Note: the PDK is modified. The flow below ran on ASAP7 with modified .lib files, in which the cells' delays, pin capacitances and power were randomly rescaled. The results are therefore not those of the original ASAP7. The other PDK files (.lef, .gds, wire RC) are unchanged.

===== src/rtl/alu_muldiv_unit.sv =====
// alu_muldiv_unit: multi-cycle MULT/MULTU/DIV/DIVU unit with HI/LO result registers
// Ports:
//   CLK, nRST          clock, asynchronous active-low reset
//   start, op          request and operation (00 MULTU, 01 MULT, 10 DIVU, 11 DIV), sampled in IDLE
//   portA, portB       multiplicand/dividend and multiplier/divisor, captured with start
//   flush              abort the operation in flight; blocks start in IDLE
//   busy, done         unit occupied / one-cycle result-valid pulse
//   hi, lo             product halves, or remainder / quotient
//   div_zero           last completed divide had a zero divisor
module alu_muldiv_unit #(
    parameter int WIDTH = 32,
    parameter int CNT_W = $clog2(WIDTH) + 1
) (
    input  logic             CLK,
    input  logic             nRST,
    input  logic             start,
    input  logic [1:0]       op,
    input  logic [WIDTH-1:0] portA,
    input  logic [WIDTH-1:0] portB,
    input  logic             flush,
    output logic             busy,
    output logic             done,
    output logic [WIDTH-1:0] hi,
    output logic [WIDTH-1:0] lo,
    output logic             div_zero
);
    typedef enum logic [1:0] {IDLE, RUN, FIX, DONE} state_t;
    state_t             state_q, state_d;
    logic [CNT_W-1:0]   cnt_q, cnt_d;
    logic [2*WIDTH-1:0] acc_q, acc_d, prod;
    logic [WIDTH-1:0]   m_q, m_d, hi_q, hi_d, lo_q, lo_d, mag_a, mag_b;
    logic [WIDTH:0]     add_s, sub_s;
    logic               div_q, div_d, dz_q, dz_d, sq_q, sq_d, sr_q, sr_d, dzf_q, dzf_d;
    always_comb begin
        mag_a   = (op[0] && portA[WIDTH-1]) ? -portA : portA;
        mag_b   = (op[0] && portB[WIDTH-1]) ? -portB : portB;
        // multiply: acc = {partial sum, remaining multiplier bits}, shifted right each step
        add_s   = {1'b0, acc_q[2*WIDTH-1:WIDTH]} + (acc_q[0] ? {1'b0, m_q} : '0);
        // divide: acc = {remainder, dividend/quotient bits}, shifted left each step
        sub_s   = acc_q[2*WIDTH-1:WIDTH-1] - {1'b0, m_q};
        prod    = sq_q ? -acc_q : acc_q;
        state_d = state_q;
        cnt_d   = cnt_q;
        acc_d   = acc_q;
        m_d     = m_q;
        hi_d    = hi_q;
        lo_d    = lo_q;
        div_d   = div_q;
        dz_d    = dz_q;
        sq_d    = sq_q;
        sr_d    = sr_q;
        dzf_d   = dzf_q;
        case (state_q)
            IDLE: if (start && !flush) begin
                state_d = RUN;
                cnt_d   = '0;
                div_d   = op[1];
                dz_d    = op[1] && portB == '0;
                sq_d    = op[0] && (portA[WIDTH-1] ^ portB[WIDTH-1]);
                sr_d    = op[0] && portA[WIDTH-1];
                m_d     = op[1] ? mag_b : mag_a;
                // a zero divisor preloads the final hi/lo values directly
                acc_d   = (op[1] && portB == '0) ? {portA, {WIDTH{1'b1}}}
                                                 : {{WIDTH{1'b0}}, op[1] ? mag_a : mag_b};
            end
            RUN: if (dz_q) begin
                state_d = DONE;
                hi_d    = acc_q[2*WIDTH-1:WIDTH];
                lo_d    = acc_q[WIDTH-1:0];
                dzf_d   = 1'b1;
            end else begin
                acc_d   = !div_q ? {add_s, acc_q[WIDTH-1:1]}
                        : sub_s[WIDTH] ? {acc_q[2*WIDTH-2:0], 1'b0}
                        : {sub_s[WIDTH-1:0], acc_q[WIDTH-2:0], 1'b1};
                cnt_d   = cnt_q + CNT_W'(1);
                state_d = (cnt_q == CNT_W'(WIDTH - 1)) ? FIX : RUN;
            end
            FIX: begin
                state_d = DONE;
                dzf_d   = 1'b0;
                hi_d    = !div_q ? prod[2*WIDTH-1:WIDTH]
                        : sr_q ? -acc_q[2*WIDTH-1:WIDTH] : acc_q[2*WIDTH-1:WIDTH];
                lo_d    = !div_q ? prod[WIDTH-1:0]
                        : sq_q ? -acc_q[WIDTH-1:0] : acc_q[WIDTH-1:0];
            end
            default: state_d = IDLE;
        endcase
        // a squashed operation leaves the previous results untouched
        if (flush) begin
            state_d = IDLE;
            hi_d    = hi_q;
            lo_d    = lo_q;
            dzf_d   = dzf_q;
        end
    end
    always_ff @(posedge CLK or negedge nRST) begin
        if (!nRST) begin
            state_q <= IDLE;
            cnt_q   <= '0;
            acc_q   <= '0;
            m_q     <= '0;
            hi_q    <= '0;
            lo_q    <= '0;
            div_q   <= 1'b0;
            dz_q    <= 1'b0;
            sq_q    <= 1'b0;
            sr_q    <= 1'b0;
            dzf_q   <= 1'b0;
        end else begin
            state_q <= state_d;
            cnt_q   <= cnt_d;
            acc_q   <= acc_d;
            m_q     <= m_d;
            hi_q    <= hi_d;
            lo_q    <= lo_d;
            div_q   <= div_d;
            dz_q    <= dz_d;
            sq_q    <= sq_d;
            sr_q    <= sr_d;
            dzf_q   <= dzf_d;
        end
    end
    assign busy     = state_q != IDLE;
    assign done     = state_q == DONE && !flush;
    assign hi       = hi_q;
    assign lo       = lo_q;
    assign div_zero = dzf_q;
endmodule


===== config.mk =====
export PLATFORM = asap7
export DESIGN_NAME = alu_muldiv_unit
export DESIGN_NICKNAME = d
export VERILOG_FILES = /design/src/rtl/alu_muldiv_unit.sv
export SDC_FILE = /design/constraint.sdc
export NUM_CORES = 1
export LEC_CHECK = 0
export ABC_AREA = 1
export BC_NLDM_LIB_FILES = /design/modified/asap7sc7p5t_AO_RVT_FF_nldm_211120.lib /design/modified/asap7sc7p5t_INVBUF_RVT_FF_nldm_220122.lib /design/modified/asap7sc7p5t_OA_RVT_FF_nldm_211120.lib /design/modified/asap7sc7p5t_SIMPLE_RVT_FF_nldm_211120.lib /design/modified/asap7sc7p5t_SEQ_RVT_FF_nldm_220123.lib
export BUFFER_PORTS_ARGS = -buffer_cell BUFx2_ASAP7_75t_R
export CAP_MARGIN = 20
export CORE_AREA = 2 2 31.2 31.4
export CORNER = BC
export DETAILED_ROUTE_END_ITERATION = 12
export DIE_AREA = 0 0 33.2 33.4
export GPL_ROUTABILITY_DRIVEN = 0
export SYNTH_ARGS = -nofsm -noshare
export SYNTH_HDL_FRONTEND = slang
export SYNTH_SLANG_ARGS = --single-unit

===== constraint.sdc =====
# times in ps, capacitances in fF
create_clock -name CLK -period 230 [get_ports CLK]
set_input_delay 46 -clock CLK [delete_from_list [all_inputs] [get_ports CLK]]
set_output_delay 46 -clock CLK [all_outputs]
set_load 0.5 [all_outputs]

===== asap7_excerpts/config.mk =====
# Excerpt of asap7/config.mk
# The design's config.mk overrides what is set with ?=.
export DONT_USE_CELLS          = *x1p*_ASAP7* *xp*_ASAP7*
export DONT_USE_CELLS          += SDF* ICG*
export IO_PLACER_H             ?= M4
export IO_PLACER_V             ?= M5
export PLACE_DENSITY ?= 0.60
export MIN_ROUTING_LAYER       ?= M2
export MIN_CLK_ROUTING_LAYER   ?= M4
export MAX_ROUTING_LAYER       ?= M7

===== asap7_excerpts/tech.lef =====
# Excerpt of asap7/lef/asap7_tech_1x_201209.lef
LAYER M1
  TYPE ROUTING ;
  DIRECTION VERTICAL ;
  PITCH 0.036 ;
  WIDTH 0.018 ;
END M1
LAYER M2
  TYPE ROUTING ;
  DIRECTION HORIZONTAL ;
  WIDTH 0.018 ;
  PITCH 0.045 0.036 ;
END M2
LAYER M3
  TYPE ROUTING ;
  DIRECTION VERTICAL ;
  PITCH 0.036 ;
  WIDTH 0.018 ;
END M3
LAYER M4
  TYPE ROUTING ;
  DIRECTION HORIZONTAL ;
  PITCH 0.048 ;
  WIDTH 0.024 ;
END M4
LAYER M5
  TYPE ROUTING ;
  DIRECTION VERTICAL ;
  PITCH 0.048 ;
  WIDTH 0.024 ;
END M5
LAYER M6
  TYPE ROUTING ;
  DIRECTION HORIZONTAL ;
  PITCH 0.064 ;
  WIDTH 0.032 ;
END M6
LAYER M7
  TYPE ROUTING ;
  DIRECTION VERTICAL ;
  PITCH 0.064 ;
  WIDTH 0.032 ;
  TYPE ROUTING ;
  DIRECTION VERTICAL ;
END M7
# Excerpt of asap7/lef/asap7sc7p5t_28_R_1x_220121a.lef
SITE asap7sc7p5t
  CLASS CORE ;
  SIZE 0.054 BY 0.270 ;
END asap7sc7p5t

===== asap7_excerpts/setRC.tcl =====
# Excerpt of asap7/setRC.tcl
# kohm/um and fF/um, for estimates until the routed wires are extracted.
set_layer_rc -layer M2 -resistance 4.62311E-02 -capacitance 1.84542E-01
set_layer_rc -layer M3 -resistance 3.63251E-02 -capacitance 1.53955E-01
set_layer_rc -layer M4 -resistance 2.03083E-02 -capacitance 1.89434E-01
set_layer_rc -layer M5 -resistance 1.93005E-02 -capacitance 1.71593E-01
set_layer_rc -layer M6 -resistance 1.18619E-02 -capacitance 1.76146E-01
set_layer_rc -layer M7 -resistance 1.25311E-02 -capacitance 1.47030E-01
set_wire_rc -signal -resistance 3.23151E-02 -capacitance 1.73323E-01
set_wire_rc -clock -resistance 5.13971E-02 -capacitance 1.44549E-01

===== asap7_excerpts/modified/cells.lib =====
/* Modified .lib (not the original ASAP7 values) */
/* Excerpt of the modified library that the flow read. Cells: for some kinds of gate, the type with
   the most instances after synthesis of the first run. It also covers part of the worst setup path
   after synthesis of the first run. Delay tables are given for some arcs of that path, cut to the
   rows and columns near its slews and loads. Where several tables fit an arc's edges, the slowest
   sets its delay; tables that set no delay on this path are left out. Further tables are examples,
   with their first few index points only. Units and nominal conditions, the same in each file, are
   given once. Other cells, attributes and tables are omitted. */
/* /design/modified/asap7sc7p5t_AO_RVT_FF_nldm_211120.lib (modified) */
library (asap7sc7p5t_AO_RVT_FF_nldm_211120) {
  delay_model : table_lookup;
  capacitive_load_unit (1,ff);
  leakage_power_unit : "1pW";
  time_unit : "1ps";
  voltage_unit : "1V";
  nom_voltage : 0.77;
  lu_table_template (delay_template_7x7_x1) {
    variable_1 : input_net_transition;
    variable_2 : total_output_net_capacitance;
  }
  power_lut_template (power_template_7x7_x1) {
    variable_1 : input_transition_time;
    variable_2 : total_output_net_capacitance;
  }
  cell (AO21x1_ASAP7_75t_R) {
    area : 0.08748;
    leakage_power () {
      value : 44.2882;
    }
    pin (Y) {
      direction : output;
      function : "(A1 * A2) + (B)";
      max_capacitance : 46.08;
      internal_power () {
        related_pin : "B";
        when : "(!A1 * !A2)";
        rise_power (power_template_7x7_x1) {
          index_1 ("5, 10");
          index_2 ("0.72, 1.44");
          values ( \
            "0.1283, 0.134336", \
            "0.122139, 0.127106" \
          );
        }
      }
    }
    pin (A1) {
      direction : input;
      capacitance : 0.595208;
      rise_capacitance : 0.595208;
      fall_capacitance : 0.587133;
    }
    pin (A2) {
      direction : input;
      capacitance : 0.608806;
      rise_capacitance : 0.608806;
      fall_capacitance : 0.608641;
    }
    pin (B) {
      direction : input;
      capacitance : 0.609084;
      rise_capacitance : 0.601745;
      fall_capacitance : 0.609084;
    }
  }
  cell (AOI21x1_ASAP7_75t_R) {
    area : 0.11664;
    pin (Y) {
      direction : output;
      function : "(!A1 * !B) + (!A2 * !B)";
      max_capacitance : 23.04;
      timing () {
        related_pin : "A1";
        timing_sense : negative_unate;
        timing_type : combinational;
        cell_fall (delay_template_7x7_x1) {
          index_1 ("10, 20, 40");
          index_2 ("0.72, 1.44, 2.88");
          values ( \
            "4.15272, 4.99428, 6.57482", \
            "5.18151, 6.30569, 8.17598", \
            "6.47854, 7.95706, 10.4301" \
          );
        }
      }
    }
    pin (A1) {
      direction : input;
      capacitance : 1.1902;
      rise_capacitance : 1.17435;
      fall_capacitance : 1.1902;
    }
    pin (A2) {
      direction : input;
      capacitance : 1.04618;
      rise_capacitance : 1.04529;
      fall_capacitance : 1.04618;
    }
    pin (B) {
      direction : input;
      capacitance : 1.19196;
      rise_capacitance : 1.19196;
      fall_capacitance : 1.18956;
    }
  }
}
/* /design/modified/asap7sc7p5t_INVBUF_RVT_FF_nldm_220122.lib (modified) */
library (asap7sc7p5t_INVBUF_RVT_FF_nldm_211120) {
  lu_table_template (delay_template_7x7_x1) {
    variable_1 : input_net_transition;
    variable_2 : total_output_net_capacitance;
  }
  cell (BUFx2_ASAP7_75t_R) {
    area : 0.0729;
    leakage_power () {
      value : 59.1454;
    }
    pin (Y) {
      direction : output;
      function : "A";
      max_capacitance : 92.16;
    }
    pin (A) {
      direction : input;
      capacitance : 0.536649;
      rise_capacitance : 0.536649;
      fall_capacitance : 0.536337;
    }
  }
  cell (BUFx6f_ASAP7_75t_R) {
    area : 0.1458;
    pin (Y) {
      direction : output;
      function : "A";
      max_capacitance : 184.32;
      timing () {
        related_pin : "A";
        timing_sense : positive_unate;
        timing_type : combinational;
        cell_fall (delay_template_7x7_x1) {
          index_1 ("10, 20");
          index_2 ("2.88, 5.76, 11.52");
          values ( \
            "12.6968, 14.2349, 16.8577", \
            "15.6186, 17.1805, 19.7553" \
          );
        }
      }
    }
    pin (A) {
      direction : input;
      capacitance : 1.23984;
      rise_capacitance : 1.23984;
      fall_capacitance : 1.23655;
    }
  }
  cell (INVx1_ASAP7_75t_R) {
    area : 0.04374;
    leakage_power () {
      value : 23.4837;
    }
    pin (Y) {
      direction : output;
      function : "!A";
      max_capacitance : 46.08;
      timing () {
        related_pin : "A";
        timing_sense : negative_unate;
        timing_type : combinational;
        cell_rise (delay_template_7x7_x1) {
          index_1 ("20, 40, 80");
          index_2 ("1.44, 2.88");
          values ( \
            "11.0924, 15.4313", \
            "14.7708, 20.5831", \
            "19.9586, 27.7066" \
          );
        }
      }
    }
    pin (A) {
      direction : input;
      capacitance : 0.581159;
      rise_capacitance : 0.581126;
      fall_capacitance : 0.581159;
    }
  }
}
/* /design/modified/asap7sc7p5t_OA_RVT_FF_nldm_211120.lib (modified) */
library (asap7sc7p5t_OA_RVT_FF_nldm_211120) {
  lu_table_template (delay_template_7x7_x1) {
    variable_1 : input_net_transition;
    variable_2 : total_output_net_capacitance;
  }
  cell (OAI21x1_ASAP7_75t_R) {
    area : 0.11664;
    leakage_power () {
      value : 59.5235;
    }
    pin (Y) {
      direction : output;
      function : "(!A1 * !A2) + (!B)";
      max_capacitance : 46.08;
      timing () {
        related_pin : "A2";
        timing_sense : negative_unate;
        timing_type : combinational;
        cell_rise (delay_template_7x7_x1) {
          index_1 ("5, 10");
          index_2 ("0.72, 1.44");
          values ( \
            "4.26859, 5.32022", \
            "4.92629, 5.99284" \
          );
        }
      }
    }
    pin (A1) {
      direction : input;
      capacitance : 1.05333;
      rise_capacitance : 1.05333;
      fall_capacitance : 1.04118;
    }
    pin (A2) {
      direction : input;
      capacitance : 0.917082;
      rise_capacitance : 0.915968;
      fall_capacitance : 0.917082;
    }
    pin (B) {
      direction : input;
      capacitance : 1.17206;
      rise_capacitance : 1.17153;
      fall_capacitance : 1.17206;
    }
  }
}
/* /design/modified/asap7sc7p5t_SIMPLE_RVT_FF_nldm_211120.lib (modified) */
library (asap7sc7p5t_SIMPLE_RVT_FF_nldm_250407) {
  lu_table_template (delay_template_7x7) {
    variable_1 : input_net_transition;
    variable_2 : total_output_net_capacitance;
  }
  power_lut_template (power_template_7x7) {
    variable_1 : input_transition_time;
    variable_2 : total_output_net_capacitance;
  }
  cell (AND2x2_ASAP7_75t_R) {
    area : 0.08748;
    cell_leakage_power : 42.0392;
    leakage_power () {
      value : 42.0392;
    }
    pin (Y) {
      direction : output;
      function : "(A * B)";
      max_capacitance : 92.16;
      timing () {
        related_pin : "A";
        timing_sense : positive_unate;
        timing_type : combinational;
        cell_rise (delay_template_7x7) {
          index_1 ("5, 10");
          index_2 ("1.44, 2.88, 5.76");
          values ( \
            "10.8483, 12.7058, 15.9101", \
            "11.5723, 13.4281, 16.6282" \
          );
        }
      }
    }
    pin (A) {
      direction : input;
      capacitance : 0.593803;
      rise_capacitance : 0.593803;
      fall_capacitance : 0.581948;
    }
    pin (B) {
      direction : input;
      capacitance : 0.605862;
      rise_capacitance : 0.604946;
      fall_capacitance : 0.605862;
    }
  }
  cell (FAx1_ASAP7_75t_R) {
    area : 0.20412;
    pin (CON) {
      direction : output;
      function : "(!A * !B) + (!A * !CI) + (!B * !CI)";
      max_capacitance : 46.08;
      timing () {
        related_pin : "CI";
        timing_sense : negative_unate;
        timing_type : combinational;
        when : "(!A * B)";
        cell_rise (delay_template_7x7) {
          index_1 ("10, 20");
          index_2 ("1.44, 2.88, 5.76");
          values ( \
            "11.2845, 15.8599, 24.8495", \
            "13.123, 17.7031, 26.7256" \
          );
        }
      }
    }
    pin (SN) {
      direction : output;
      function : "(A * B * !CI) + (A * !B * CI) + (!A * B * CI) + (!A * !B * !CI)";
      max_capacitance : 46.08;
    }
    pin (A) {
      direction : input;
      capacitance : 1.59376;
      rise_capacitance : 1.59376;
      fall_capacitance : 1.59229;
    }
    pin (B) {
      direction : input;
      capacitance : 1.74874;
      rise_capacitance : 1.74619;
      fall_capacitance : 1.74874;
    }
    pin (CI) {
      direction : input;
      capacitance : 1.28801;
      rise_capacitance : 1.28625;
      fall_capacitance : 1.28801;
    }
  }
  cell (MAJx2_ASAP7_75t_R) {
    area : 0.13122;
    cell_leakage_power : 90.0204;
    leakage_power () {
      value : 90.0204;
    }
    pin (Y) {
      direction : output;
      function : "(A * B) + (A * C) + (B * C)";
      max_capacitance : 92.16;
    }
    pin (A) {
      direction : input;
      capacitance : 0.514869;
      rise_capacitance : 0.514869;
      fall_capacitance : 0.514631;
    }
    pin (B) {
      direction : input;
      capacitance : 0.975546;
      rise_capacitance : 0.966927;
      fall_capacitance : 0.975546;
    }
    pin (C) {
      direction : input;
      capacitance : 0.840107;
      rise_capacitance : 0.838118;
      fall_capacitance : 0.840107;
    }
  }
  cell (NAND2x1_ASAP7_75t_R) {
    area : 0.08748;
    cell_leakage_power : 40.8928;
    leakage_power () {
      value : 40.8928;
    }
    pin (Y) {
      direction : output;
      function : "(!A) + (!B)";
      max_capacitance : 46.08;
      timing () {
        related_pin : "B";
        timing_sense : negative_unate;
        timing_type : combinational;
        cell_rise (delay_template_7x7) {
          index_1 ("10, 20");
          index_2 ("0.72, 1.44, 2.88");
          values ( \
            "7.80387, 9.91639, 13.8902", \
            "10.0462, 12.84, 17.2648" \
          );
        }
      }
    }
    pin (A) {
      direction : input;
      capacitance : 1.0574;
      rise_capacitance : 1.0574;
      fall_capacitance : 1.0244;
    }
    pin (B) {
      direction : input;
      capacitance : 1.05894;
      rise_capacitance : 1.05736;
      fall_capacitance : 1.05894;
    }
  }
  cell (NOR2x1_ASAP7_75t_R) {
    area : 0.08748;
    cell_leakage_power : 30.7348;
    leakage_power () {
      value : 30.7348;
    }
    pin (Y) {
      direction : output;
      function : "(!A * !B)";
      max_capacitance : 46.08;
      timing () {
        related_pin : "B";
        timing_sense : negative_unate;
        timing_type : combinational;
        cell_fall (delay_template_7x7) {
          index_1 ("5, 10, 20, 40");
          index_2 ("1.44, 2.88");
          values ( \
            "6.67742, 9.73368", \
            "7.98364, 11.0697", \
            "10.0553, 13.7371", \
            "12.7749, 17.6065" \
          );
        }
      }
    }
    pin (A) {
      direction : input;
      capacitance : 0.91513;
      rise_capacitance : 0.88431;
      fall_capacitance : 0.91513;
    }
    pin (B) {
      direction : input;
      capacitance : 0.92752;
      rise_capacitance : 0.92752;
      fall_capacitance : 0.925873;
    }
  }
  cell (OR2x2_ASAP7_75t_R) {
    area : 0.08748;
    cell_leakage_power : 44.8556;
    leakage_power () {
      value : 44.8556;
    }
    pin (Y) {
      direction : output;
      function : "(A) + (B)";
      max_capacitance : 92.16;
      timing () {
        related_pin : "A";
        timing_sense : positive_unate;
        timing_type : combinational;
        cell_rise (delay_template_7x7) {
          index_1 ("5, 10, 20");
          index_2 ("1.44, 2.88, 5.76");
          values ( \
            "10.7128, 12.4793, 15.5933", \
            "11.8833, 13.6452, 16.7651", \
            "14.0894, 15.8513, 18.9628" \
          );
        }
      }
    }
    pin (A) {
      direction : input;
      capacitance : 0.476519;
      rise_capacitance : 0.466054;
      fall_capacitance : 0.476519;
    }
    pin (B) {
      direction : input;
      capacitance : 0.474795;
      rise_capacitance : 0.474795;
      fall_capacitance : 0.474321;
    }
  }
  cell (TIEHIx1_ASAP7_75t_R) {
    area : 0.04374;
    cell_leakage_power : 0.363235;
    leakage_power () {
      value : 0.363235;
    }
    pin (H) {
      direction : output;
      function : "1";
    }
  }
  cell (XOR2x2_ASAP7_75t_R) {
    area : 0.16038;
    cell_leakage_power : 69.3968;
    leakage_power () {
      value : 69.3968;
    }
    pin (Y) {
      direction : output;
      function : "(A * !B) + (!A * B)";
      max_capacitance : 92.16;
      timing () {
        related_pin : "A";
        timing_sense : non_unate;
        timing_type : combinational;
        cell_rise (delay_template_7x7) {
          index_1 ("5, 10");
          index_2 ("1.44, 2.88, 5.76");
          values ( \
            "18.542, 20.6172, 24.1497", \
            "19.7198, 21.7983, 25.3302" \
          );
        }
      }
      internal_power () {
        related_pin : "B";
        rise_power (power_template_7x7) {
          index_1 ("5, 10");
          index_2 ("1.44, 2.88, 5.76");
          values ( \
            "1.5096, 1.52537, 1.55138", \
            "1.49531, 1.51426, 1.53485" \
          );
        }
      }
    }
    pin (A) {
      direction : input;
      capacitance : 0.876327;
      rise_capacitance : 0.808473;
      fall_capacitance : 0.876327;
    }
    pin (B) {
      direction : input;
      capacitance : 0.951931;
      rise_capacitance : 0.951931;
      fall_capacitance : 0.946176;
    }
  }
}
/* /design/modified/asap7sc7p5t_SEQ_RVT_FF_nldm_220123.lib (modified) */
library (asap7sc7p5t_SEQ_RVT_FF_nldm_220123) {
  lu_table_template (delay_template_7x7) {
    variable_1 : input_net_transition;
    variable_2 : total_output_net_capacitance;
  }
  power_lut_template (passive_power_template_7x1) {
    variable_1 : input_transition_time;
  }
  cell (DFFASRHQNx1_ASAP7_75t_R) {
    area : 0.37908;
    leakage_power () {
      value : 102.962;
    }
    pin (QN) {
      direction : output;
      function : "IQN";
      max_capacitance : 46.08;
      timing () {
        related_pin : "CLK";
        timing_sense : non_unate;
        timing_type : rising_edge;
        cell_fall (delay_template_7x7) {
          index_1 ("5, 10");
          index_2 ("2.88, 5.76");
          values ( \
            "41.6134, 50.187", \
            "42.9821, 51.5532" \
          );
        }
      }
    }
    pin (CLK) {
      direction : input;
      capacitance : 0.412585;
      rise_capacitance : 0.412585;
      fall_capacitance : 0.412426;
      internal_power () {
        when : "(!D * !RESETN * !SETN * !QN)";
        rise_power (passive_power_template_7x1) {
          index_1 ("5, 10, 20");
          values ( \
            "0.23415, 0.230762, 0.22748" \
          );
        }
      }
    }
    pin (D) {
      direction : input;
      capacitance : 0.511212;
      rise_capacitance : 0.511212;
      fall_capacitance : 0.508819;
    }
    pin (RESETN) {
      direction : input;
      capacitance : 0.658385;
      rise_capacitance : 0.658385;
      fall_capacitance : 0.656248;
    }
    pin (SETN) {
      direction : input;
      capacitance : 0.954857;
      rise_capacitance : 0.95293;
      fall_capacitance : 0.954857;
    }
    ff (IQN,IQNN) {
      clear : "!SETN";
      clocked_on : "CLK";
      next_state : "!D";
      preset : "!RESETN";
    }
  }
}

(results with the modified .lib)
======== Word level (Yosys, flattened, before mapping) ========
Index checks and enable logic that the tools add are counted.
storage, ports and cells
  flip-flop bits (word level) ............. 173
  input port bits ......................... 70
  word-level logic and storage cells ...... 74
cells by class
  add/subtract/negate cells ............... 8
  equal/unequal tests ..................... 8
  multiplexer cells ....................... 30
  bitwise gates (word level) .............. 2
  reductions and logical operators ........ 15
operator list
  cell                                                             number
  64-bit two-way mux                                               6
  32-bit two-way mux                                               11
  32-bit negation                                                  4
  32-bit one-hot mux with 2 select lines                           2
  64-bit one-hot mux with 2 select lines                           1
  64-bit negation                                                  1
  32-bit by 32-bit adder with 33-bit output                        1
  33-bit by 32-bit subtractor with 33-bit output                   1
  32-bit logical NOT                                               1
  6-bit two-way mux                                                2
  6-bit one-hot mux with 2 select lines                            1
  2-bit two-way mux                                                4
  6-bit by 1-bit adder with 6-bit output, second input constant    1
  6-bit by 5-bit == test with 1-bit output, second input constant  1
  1-bit logical AND                                                6
  2-bit inequality test, second input constant                     3
  2-bit one-hot mux with 3 select lines                            1
  3-bit AND reduction                                              2
  2-bit nonzero test                                               3
  2-bit == test, second input constant                             2
  3-bit inequality test, second input constant                     1
  2-bit by 1-bit == test with 1-bit output, second input constant  1
  2-bit logical NOT                                                1
  1-bit one-hot mux with 2 select lines                            1
  5 further kinds                                                  5

======== Depth between registers and ports, before layout ========
Gate-level depths: netlist of the first run.
  depth in word-level cells ............... 6
  depth in mapped cells ................... 16
  depth with buffers taken out ............ 14

======== Worst setup path before layout of the first run ========
OpenSTA, ideal clock, no wires.
  kind .................................... flip-flop to flip-flop
  start point ............................. reg acc_q[31]
  end point ............................... reg acc_q[48]
  library setup time ...................... 13.0 ps
  arrival ................................. 200.4 ps
  setup slack ............................. 16.7 ps
  stages on the path, launching flop included .. 16
  buffers on the path ..................... 2
  clock period less this slack ............ 213.3 ps
  cells stage by stage .................... DFFASRHQNx1 > INVx1 > NOR2x1 > FAx1 > NAND2x1 > AOI21x1 > AOI21x1 > OAI21x1 > NAND2x2 > AOI21x1 > NOR2x2 > BUFx3 > BUFx6f > NAND2x1 > AOI21x1 > OAI21x1
on the way
  cells in the longest elaborated chain, start to end .. 5
RTL lines
  item                                            line  RTL
  start, declared                                 30    logic [2*WIDTH-1:0] acc_q, acc_d, prod;
  start signal, assigned                          100   acc_q <= '0;
  start signal, assigned                          112   acc_q <= acc_d;
  33-bit by 32-bit subtractor with 33-bit output  40    sub_s = acc_q[2*WIDTH-1:WIDTH-1] - {1'b0, m_q};
  64-bit two-way mux                              73    : sub_s[WIDTH] ? {acc_q[2*WIDTH-2:0], 1'b0}
  64-bit two-way mux                              72    acc_d = !div_q ? {add_s, acc_q[WIDTH-1:1]}
  64-bit two-way mux                              66    RUN: if (dz_q) begin
  64-bit one-hot mux with 2 select lines          53    case (state_q)
Every way passes these cells. The select of a mux whose other input is x is not followed.
A chain may end at the register's enable or synchronous reset.

======== Worst setup path after layout of the first run ========
  start point ............................. reg acc_q[47]
  end point ............................... reg acc_q[48]
on the way
  cells in the longest elaborated chain, start to end .. 5
  elaborated cells on any way between the ends .. 6
  those cells by class .................... add/sub: 2; mux: 4
RTL lines
  item                                            line
  33-bit by 32-bit subtractor with 33-bit output  40
  64-bit two-way mux                              73
  64-bit two-way mux *                            72
  64-bit two-way mux *                            66
  64-bit one-hot mux with 2 select lines *        53
Mark *: on every way between the ends. The rest lies on a longest branch, timed or not. The select of a mux whose other input is x is not followed.

======== Cells and area after synthesis of the first run, for the excerpt's cell types ========
instances and area
  cell type         number  total area (sq um)
  AO21x1            414     36.217
  INVx1             318     13.909
  NOR2x1            243     21.258
  AND2x2            212     18.546
  OAI21x1           176     20.529
  DFFASRHQNx1       173     65.581
  XOR2x2            135     21.651
  AOI21x1           123     14.347
  BUFx2             96      6.998
  NAND2x1           88      7.698
  BUFx6f            18      2.624
  OR2x2             11      0.962
  MAJx2             8       1.050
  FAx1              2       0.408
  TIEHIx1           1       0.044
  other types (36)  459     55.841
  total             2477    287.663

======== Slew, load and delay along the worst setup path after synthesis of the first run ========
OpenSTA, ideal clock, no wires.
start of the path
  kind .................................... flip-flop to flip-flop
  launch clock arrival .................... 0.0 ps
arcs
  cell type    timing arc  transitions   slew at the input (ps)  fanout  output load (fF)  arc delay (ps)
  DFFASRHQNx1  CLK -> QN   rise -> fall  0.0                     7       4.70              45.7
  INVx1        A -> Y      fall -> rise  31.6                    3       2.08              15.5
  NOR2x1       B -> Y      rise -> fall  19.3                    3       2.51              12.6
  FAx1         CI -> CON   fall -> rise  17.9                    2       2.01              14.6
  NAND2x1      A -> Y      rise -> fall  23.6                    1       1.05              8.8
  AOI21x1      A2 -> Y     fall -> rise  9.9                     3       2.65              7.4
  AOI21x1      A1 -> Y     rise -> fall  11.8                    3       2.77              6.7
  OAI21x1      A1 -> Y     fall -> rise  9.5                     5       5.32              11.6
  NAND2x2      B -> Y      rise -> fall  20.2                    2       2.09              8.8
  AOI21x1      A2 -> Y     fall -> rise  11.2                    2       2.92              8.0
  NOR2x2       B -> Y      rise -> fall  13.5                    3       1.72              7.3
  BUFx3        A -> Y      fall -> fall  9.8                     10      7.10              18.2
  BUFx6f       A -> Y      fall -> fall  14.2                    10      9.44              17.1
  NAND2x1      B -> Y      fall -> rise  11.0                    1       1.17              9.4
  AOI21x1      A1 -> Y     rise -> fall  12.8                    1       0.92              4.7
  OAI21x1      A2 -> Y     fall -> rise  5.6                     1       0.51              4.0
at the end point
  arrival ................................. 200.4 ps
  data required time ...................... 217.0 ps
  setup slack ............................. 16.7 ps

(results with the modified .lib)
==> qor.yml, run 1 <==
syn_inst: 2477
cts_hold_buf: 20
drv_slew: 0
synth-seq-area-share: 0.2280
worstPathMaxFanout: 14
slew_headroom: 0.5552
hold_viol_final: 0
post-route-min-period_ps: 223.5
worstMarginPinSlew_ps: 142.3
viasPerCell: 7.703
syn_area_per_cell_um2: 0.1161
cts_setup_buffers: 0
criticalPathCategory: "flop to flop"
netlist-cell-type-count: 51
ys_async_sr_fraction: 1.000
holdCritStartpoint: "portA[25]"
p_leak_nw: 105.2
htreeDepth: 4
crit_path_end_kind: "flop"
clock_skew_ps: 6.763
clock.fmax_mhz: 4474
finalSetupTns_ps: 0
cts_resized: 0
setup_violations: 0
ir_drop_v: 0.008903
routed-via-count: 23820
most-common-layout-cells: "AO21x1, INVx1, NOR2x1"
hpwl_mm: 7.419
clk_latency_ps: 59
final_cells: 3092
die_y_um: 33.40
drt-initial-drc-count: 508
drv_cap: 0
rows: 108
synth_top_area_cell: "DFFASRHQNx1"
cts_buffer_depth: 2
finalPower_mw: 8.290
initial_core_util: 0.3389
core_um2: 848.7
layout_commonest_cell: "AO21x1"
clockRootBuffer: "BUFx8"
grt_pass1_wl_mm: 12.78
nNetsFinal: 2880
status: "finished clean"
synthTopCellsByArea: "DFFASRHQNx1, AO21x1, XOR2x2, NOR2x1, OAI21x1"
grt_max_degree: 72
cts_sinks: 173
yosysWarnings: 1
n_antenna_cell: 0
rsz0062_at_grt: "no"
drtPass1Iterations: 4
power_density_mw_per_mm2: 25740
worstPathArrival_ps: 265
yosysTopAreaCellShare: 0.2280
wl_per_cell_um: 2.894
cts-buffers-inserted: 17
place_inst: 3039
fill_cells: 4511
cts_tree: "done"
chipWidth_um: 33.20
grt_pass1_vias: 20270
drt-total-wl_mm: 8.947
grt.overflow.total: 0
die_area_mm2: 0.001109
drive_above_1_share: 0.2999
netlist_area_um2: 287.7
area_growth_pct: 11.97
ys_ff_latch: 173
grtUsageTotal: 0.09443
hp-class: "input port to flop"
regToRegStartpoint: "acc_q[47]"
clk_pin_slew_ps: 10
cp-start-kind: "flop"
min_period_over_period: 0.9719
cp.required_ps: 272
ant_nets: 0
crit_start: "acc_q[47]"
drc: 0
pin_count: 137
io_buffers: 136
synthFlopType: "DFFASRHQNx1"
report_power, final:
part	internal [mW]	leakage, nW	switching (mW)
registers	1.04	10.5	0.372
logic	2.53	89.3	2.79
clock network	1.07	5.36	0.482
total	4.64	105	3.65
cells in the mapped netlist (8+ instances only):
cell	n
AO21x1	414
OA22x2	11
XOR2x2	135
AND3x1	117
NAND2x1	88
OR2x2	11
DFFASRHQNx1	173
AO31x2	10
OAI22x1	21
AO221x1	29
BUFx6f	18
AOI211x1	24
OAI21x1	176
NOR2x2	10
AND2x2	212
OR4x1	8
AND4x1	29
MAJx2	8
OA21x2	80
BUFx2	96
INVx1	318
AOI21x1	123
OA211x2	11
XNOR2x2	26
BUFx3	11
NOR2x1	243
logic make-up after synthesis:
family,count (synthesis),share of synthesized area
xor gates and xnor gates,171,0.09584
AOI/OAI and AO/OA,916,0.3424
and+or+nand+nor,746,0.2356
other,1,0.0001521
adders and majority gates,10,0.005068
DFF,173,0.2280
buffers and inverters,460,0.09301
cell type report:
class / count / area, um^2 / share of cell area
clock inverter: 7 / 0.6415 / 0.001992
sequential: 173 / 65.58 / 0.2036
timing repair buffer: 277 / 23.36 / 0.07252
tie: 173 / 7.567 / 0.02349
clock buffer: 25 / 7.363 / 0.02286
multi-input combinational: 1843 / 195.4 / 0.6067
inverter: 323 / 14.27 / 0.04432
tap: 271 / 7.902 / 0.02453
stage by stage:
| step | cell area [um^2] | hold WS [ps] | worst slack [ps] | utilization |
|---|---|---|---|---|
| finish | 322.1 | 5.497 | 6.474 | 0.3795 |
| CTS | 322.0 | 0.5350 | 9.569 | 0.3794 |
| floorplan | 295.2 | 28.93 | 16.65 | - |
| global placement | 312.6 | 29.75 | 2.273 | 0.3683 |
| detailed placement | 312.6 | 29.67 | 2.819 | 0.3683 |
| global route | 322.1 | 0.8607 | 0.7092 | 0.3795 |
sequential cells by signal, summed over array words and instances (netlist names):
| register | cells |
|---|---|
| sq_q | 1 |
| cnt_q | 6 |
| acc_q | 64 |
| state_q | 2 |
| div_zero | 1 |
| lo | 32 |
| hi | 32 |
| sr_q | 1 |
| m_q | 32 |
| div_q | 1 |
| dz_q | 1 |
routing by layer:
| layer | wire length, um | share of wire | vias up | GRT usage |
|---|---|---|---|---|
| M2 | 3427 | 0.38 | 13320 | 0.2301 |
| M3 | 4048 | 0.45 | 1629 | 0.1776 |
| M5 | 161 | 0.018 | 0 | 0.01586 |
| M4 | 1311 | 0.15 | 120 | 0.03746 |
| M7 | 0 | 0 | - | 0 |
| M6 | 0 | 0 | 0 | 0 |
| M1 | - | - | 8746 | - |
worst max-delay path, stage by stage (launching register included):
cell and delay, ps:
DFFASRHQNx1 58, XOR2x2 31, NOR2x2 9, AND2x4 12
NAND2x2 8, NOR2x2 11, NAND2x2 12, AOI21x1 7
NOR2x2 9, BUFx3 24, OA21x2 13, AOI21x1 4
OAI21x1 4
worst paths after layout:
| path | end | slack (ps) | cells past startpoint |
|---|---|---|---|
| setup reg to reg | acc_q[48] | 6 | 12 |
| min in group asynchronous | hi[14] | 6 | 2 |
| setup / recovery | acc_q[48] | 6 | 12 |
| max in group asynchronous | lo[3] | 144 | 3 |
| hold reg to reg | hi[26] | 30 | 1 |
| hold / removal | acc_q[57] | 5 | 3 |
(Power assumes the default switching activity.)
==> inputs of run 2 (changes only) <==
Settings changed: CTS_BUF_LIST set to BUFx16f_ASAP7_75t_R.
(results with the modified .lib)
==> qor.yml, run 2 (synthesis gave the netlist of run 1 again) <==
status: "finished clean"
clockRootBuffer: "BUFx16f"
cts_setup_buffers: 0
finalSetupTns_ps: 0
drc: 0
hold_viol_final: 0
grt_pass1_wl_mm: 12.76
m3_length_mm: 4.001
cts-buffers-inserted: 17
wl_per_cell_um: 2.903
routed-via-count: 23720
clk_pin_slew_ps: 10
ir_drop_v: 0.009623
largest_reg_flops: 64
drv_slew: 0
drtPass1Iterations: 4
p_leak_nw: 104.1
n_antenna_cell: 0
cts_resized: 0
drt-total-wl_mm: 8.922
power_density_mw_per_mm2: 25440
slew_headroom: 0.4857
design_area_um2: 320.0
r2r_slack_ps: 7
drv_cap: 0
setup_violations: 0
crit_start: "acc_q[47]"
cts_sinks: 173
rows: 108
clk_latency_ps: 48
chipWidth_um: 33.20
worstPathMaxFanout: 14
layout_commonest_cell: "AO21x1"
reg2reg_depth: 12
crit_path_end_kind: "flop"
grtUsageTotal: 0.09432
dr_wl_m4_mm: 1.338
initial_core_util: 0.3389
grt_max_degree: 72
most-common-layout-cells: "AO21x1, INVx1, NOR2x1"
top_register: "acc_q"
regToRegStartpoint: "acc_q[47]"
drive_above_1_share: 0.2937
ant_nets: 0
worstMarginPinSlew_ps: 164.6
min_period_over_period: 0.9687
htreeDepth: 4
cp-endpoint: "acc_q[48]"
area_growth_pct: 11.24
clock.fmax_mhz: 4488
rsz0062_at_grt: "no"
wl_m2_mm: 3.393
post_dp_cell_area_um2: 312.6
drt-initial-drc-count: 505
post-route-min-period_ps: 222.8
die_area_mm2: 0.001109
clock_skew_ps: 6.889
worstPathArrival_ps: 253
die_y_um: 33.40
criticalPathCategory: "flop to flop"
hp-class: "input port to async pin"
hold-worst-slack_ps: 6.819
cp.required_ps: 260
grt.overflow.total: 0
cts_tree: "done"
grt_pass1_vias: 20170
viasPerCell: 7.717
reg2reg_to: "acc_q[48]"
core_um2: 848.7
io_buffers: 136
pin_count: 137
cts_buffer_depth: 2
nNetsFinal: 2861
hpwl_mm: 7.419
cp-start-kind: "flop"
run 2: report_power, final:
| part | leakage (nW) | switching, mW | internal [mW] | total [mW] |
|---|---|---|---|---|
| clock | 4.86 | 0.479 | 0.932 | 1.41 |
| sequential | 10.5 | 0.372 | 1.04 | 1.41 |
| combinational | 88.8 | 2.79 | 2.53 | 5.32 |
| total | 104 | 3.64 | 4.50 | 8.14 |
run 2: routing by layer:
metal,vias up,track usage,share of wire
M1,8707,-,-
M2,13230,0.2286,0.38
M3,1630,0.1763,0.45
M4,143,0.03893,0.15
M5,2,0.01714,0.021
M6,0,0,0
M7,-,0,0
run 2: timing repair:
item,CTS,global route
hold buffers,2,0
endpoints found under the setup margin,0,0
endpoints found under the hold margin,2,0
run 2: layout make-up:
cell class,instances,area [um^2]
flip-flops and latches,173,65.58
clock inverters,12,0.8748
well taps,271,7.902
inverters,323,14.27
fillers,4513,528.7
repair buffers,258,21.97
multi-input cells,1843,195.4
clock buffers,20,6.415
tie cells,173,7.567
run 2: worst min-delay path by stage:
stage	startpoint	slack, ps	to
final	nRST	7	hi[14]
after global routing	nRST	4	hi[21]
after CTS	portA[8]	1	acc_q[40]
after detailed placement	hi[26]	30	hi[26]
after global placement	hi[26]	30	hi[26]
after floorplan	hi[1]	29	hi[1]
run 2: worst max-delay path, cell delays in order (launching register included):
cell	delay, ps
DFFASRHQNx1	58
XOR2x2	31
NOR2x2	9
AND2x4	12
NAND2x2	8
NOR2x2	11
NAND2x2	12
AOI21x1	7
NOR2x2	9
BUFx3	24
OA21x2	13
AOI21x1	5
OAI21x1	4
run 2: stage by stage:
stage                     worst slack [ps]  std cells  power (mW)  utilization
after floorplan                      16.65       2649       5.773            -
final                                7.199       3073       8.139       0.3770
after CTS                            9.162       3073       8.135       0.3770
after detailed placement             2.819       3039       6.708       0.3683
after global placement               2.273       3039       6.698       0.3683
after global routing                0.6684       3073       8.435       0.3770
==> inputs of run 3 (changes only) <==
Settings changed: CORE_AREA 2 2 31.2 31.4 to 2 2 39.7 24.9, CTS_BUF_LIST BUFx16f_ASAP7_75t_R to BUFx8_ASAP7_75t_R, DIE_AREA 0 0 33.2 33.4 to 0 0 41.7 26.9.
(results with the modified .lib)
==> qor.yml, run 3 (synthesis gave the netlist of run 1 again) <==
place_ws_ps: 5.529
rsz0062_at_grt: "no"
slew_headroom: 0.5480
r2r_slack_ps: 2
fin_ws_ps: 1.771
drv_slew: 0
wl_per_cell_um: 3.144
crit_path_end_kind: "flop"
chipWidth_um: 41.70
finalSetupTns_ps: 0
min_to: "acc_q[37]"
grt_pass1_wl_mm: 13.43
topRoutingLayerUsed: "M6"
clock.fmax_mhz: 4382
crit_start: "acc_q[55]"
ant_nets: 0
criticalPathCategory: "flop to flop"
rows: 84
cts_tree: "done"
crit_chain: "XOR2x2, NOR2x2, AND2x4, NAND2x2, NOR2x2, NAND2x2, AOI21x1, NOR2x2, NOR2x1, OAI21x1, AO21x1"
die_y_um: 26.90
status: "finished clean"
cpPeakStageDelay_ps: 54
grt_max_degree: 40
crit_slowest_cell: "DFFASRHQNx1"
power_density_mw_per_mm2: 24460
cts_buffer_depth: 2
drt-total-wl_mm: 9.532
intPower_mw: 4.035
io_buffers: 136
switching_share: 0.4797
hold_viol_final: 0
worstMarginPinSlew_ps: 144.6
cp.required_ps: 266
most-common-layout-cells: "AO21x1, INVx1, NOR2x1"
grt_pass1_vias: 20360
nNetsFinal: 2882
drt-initial-drc-count: 495
reg2reg_to: "acc_q[36]"
finalPower_mw: 7.756
cp_common_cell: "NOR2x2"
initial_core_util: 0.3370
p_leak_nw: 102.9
cts-buffers-inserted: 17
pin_count: 137
grt.overflow.total: 0
share_seq_of_total_power: 0.183
worstPathArrival_ps: 264
hpwl_mm: 8.008
clock_skew_ps: 6.106
htreeDepth: 4
routed-via-count: 24660
post-route-min-period_ps: 228.2
core_um2: 853.6
cts_sinks: 173
die_area_mm2: 0.001122
top_register: "acc_q"
m3_length_mm: 3.497
drc: 0
hp-class: "input port to flop"
fill_cells: 4380
p_comb_frac: 0.705
area_growth_pct: 10.25
layout_commonest_cell: "AO21x1"
cp-start-kind: "flop"
ir_drop_v: 0.006829
clk_pin_slew_ps: 15
power_switching_mw: 3.721
holdPathStages: 3
drv_cap: 0
wl_m2_mm: 3.849
pwr-share-clk: 0.112
clk_latency_ps: 52
post_dp_cell_area_um2: 312.2
drtPass1Iterations: 6
drive_above_1_share: 0.3002
regToRegStartpoint: "acc_q[55]"
dr_wl_m4_mm: 1.954
n_antenna_cell: 0
setup_violations: 0
design_area_um2: 317.2
reg2reg_depth: 11
holdCritStartpoint: "portA[5]"
grtUsageTotal: 0.09885
viasPerCell: 8.135
worstPathMaxFanout: 16
fin_util: 0.3715
min_period_over_period: 0.9923
clockRootBuffer: "BUFx8"
largest_reg_flops: 64
## run 3: changes by cell type in the layout (fill, tap and decap cells not counted), moves of 3 or more
| cell | change |
|---|---|
| BUFx16f | -20 |
| BUFx3 | +19 |
| BUFx8 | +18 |
| BUFx6f | +3 |
| INVx1 | -3 |
| INVx5 | +3 |
## run 3: critical path, delay by kind of cell, from the launching register on
family | cells | cell delay, ps
AOI/OAI and AO/OA | 3 | 19
xor gates and xnor gates | 1 | 30
and+or+nand+nor | 7 | 98
DFF | 1 | 54
## run 3: layout make-up
class	count	area (um^2)	area share
flip-flops and latches	173	65.58	0.2068
inverters	323	14.27	0.04501
well taps	211	6.153	0.01940
multi-input cells	1843	195.5	0.6165
clock buffers	18	3.149	0.009930
tie cells	173	7.567	0.02386
repair buffers	279	23.63	0.07452
clock inverters	12	1.283	0.004045
## run 3: worst max path at each step
| stage | end | slack, ps | depth (start not counted) |
|---|---|---|---|
| floorplan | acc_q[48] | 17 | 15 |
| global placement | hi[5] | 5 | 9 |
| detailed placement | acc_q[13] | 6 | 9 |
| CTS | hi[5] | 5 | 9 |
| global route | acc_q[43] | 0.3 | 11 |
| finish | acc_q[36] | 2 | 11 |
## run 3: repair_timing
item                                    in CTS  in global routing
setup buffers                                0                  2
hold buffers                                 2                  0
hold endpoints to repair                     7                  0
gates resized for setup                      0                  4
endpoints found under the setup margin       0                  9
## run 3: metal layers
layer  vias to the layer above  track usage
M6                           0            0
M3                        2229       0.1470
M1                        8750            -
M7                           -            0
M5                          10      0.01700
M4                         218      0.07357
M2                       13460       0.2548
## run 3: power by group through the flow
| stage | sequential, mW | clock [mW] | combinational, mW |
|---|---|---|---|
| after CTS | 1.41 | 0.870 | 5.40 |
| after global placement | 1.43 | 0 | 5.38 |
| after detailed placement | 1.43 | 0 | 5.39 |
| final | 1.42 | 0.866 | 5.47 |
| after floorplan | 1.28 | 0 | 4.49 |
| after global routing | 1.44 | 0.907 | 5.67 |
## run 3: stage by stage
step                      std cells  hold slack [ps]
after global routing           3032          0.05525
after floorplan                2649            28.93
after global placement         2998            29.77
final                          3032            4.529
after detailed placement       2998            29.63
after CTS                      3030          0.09519
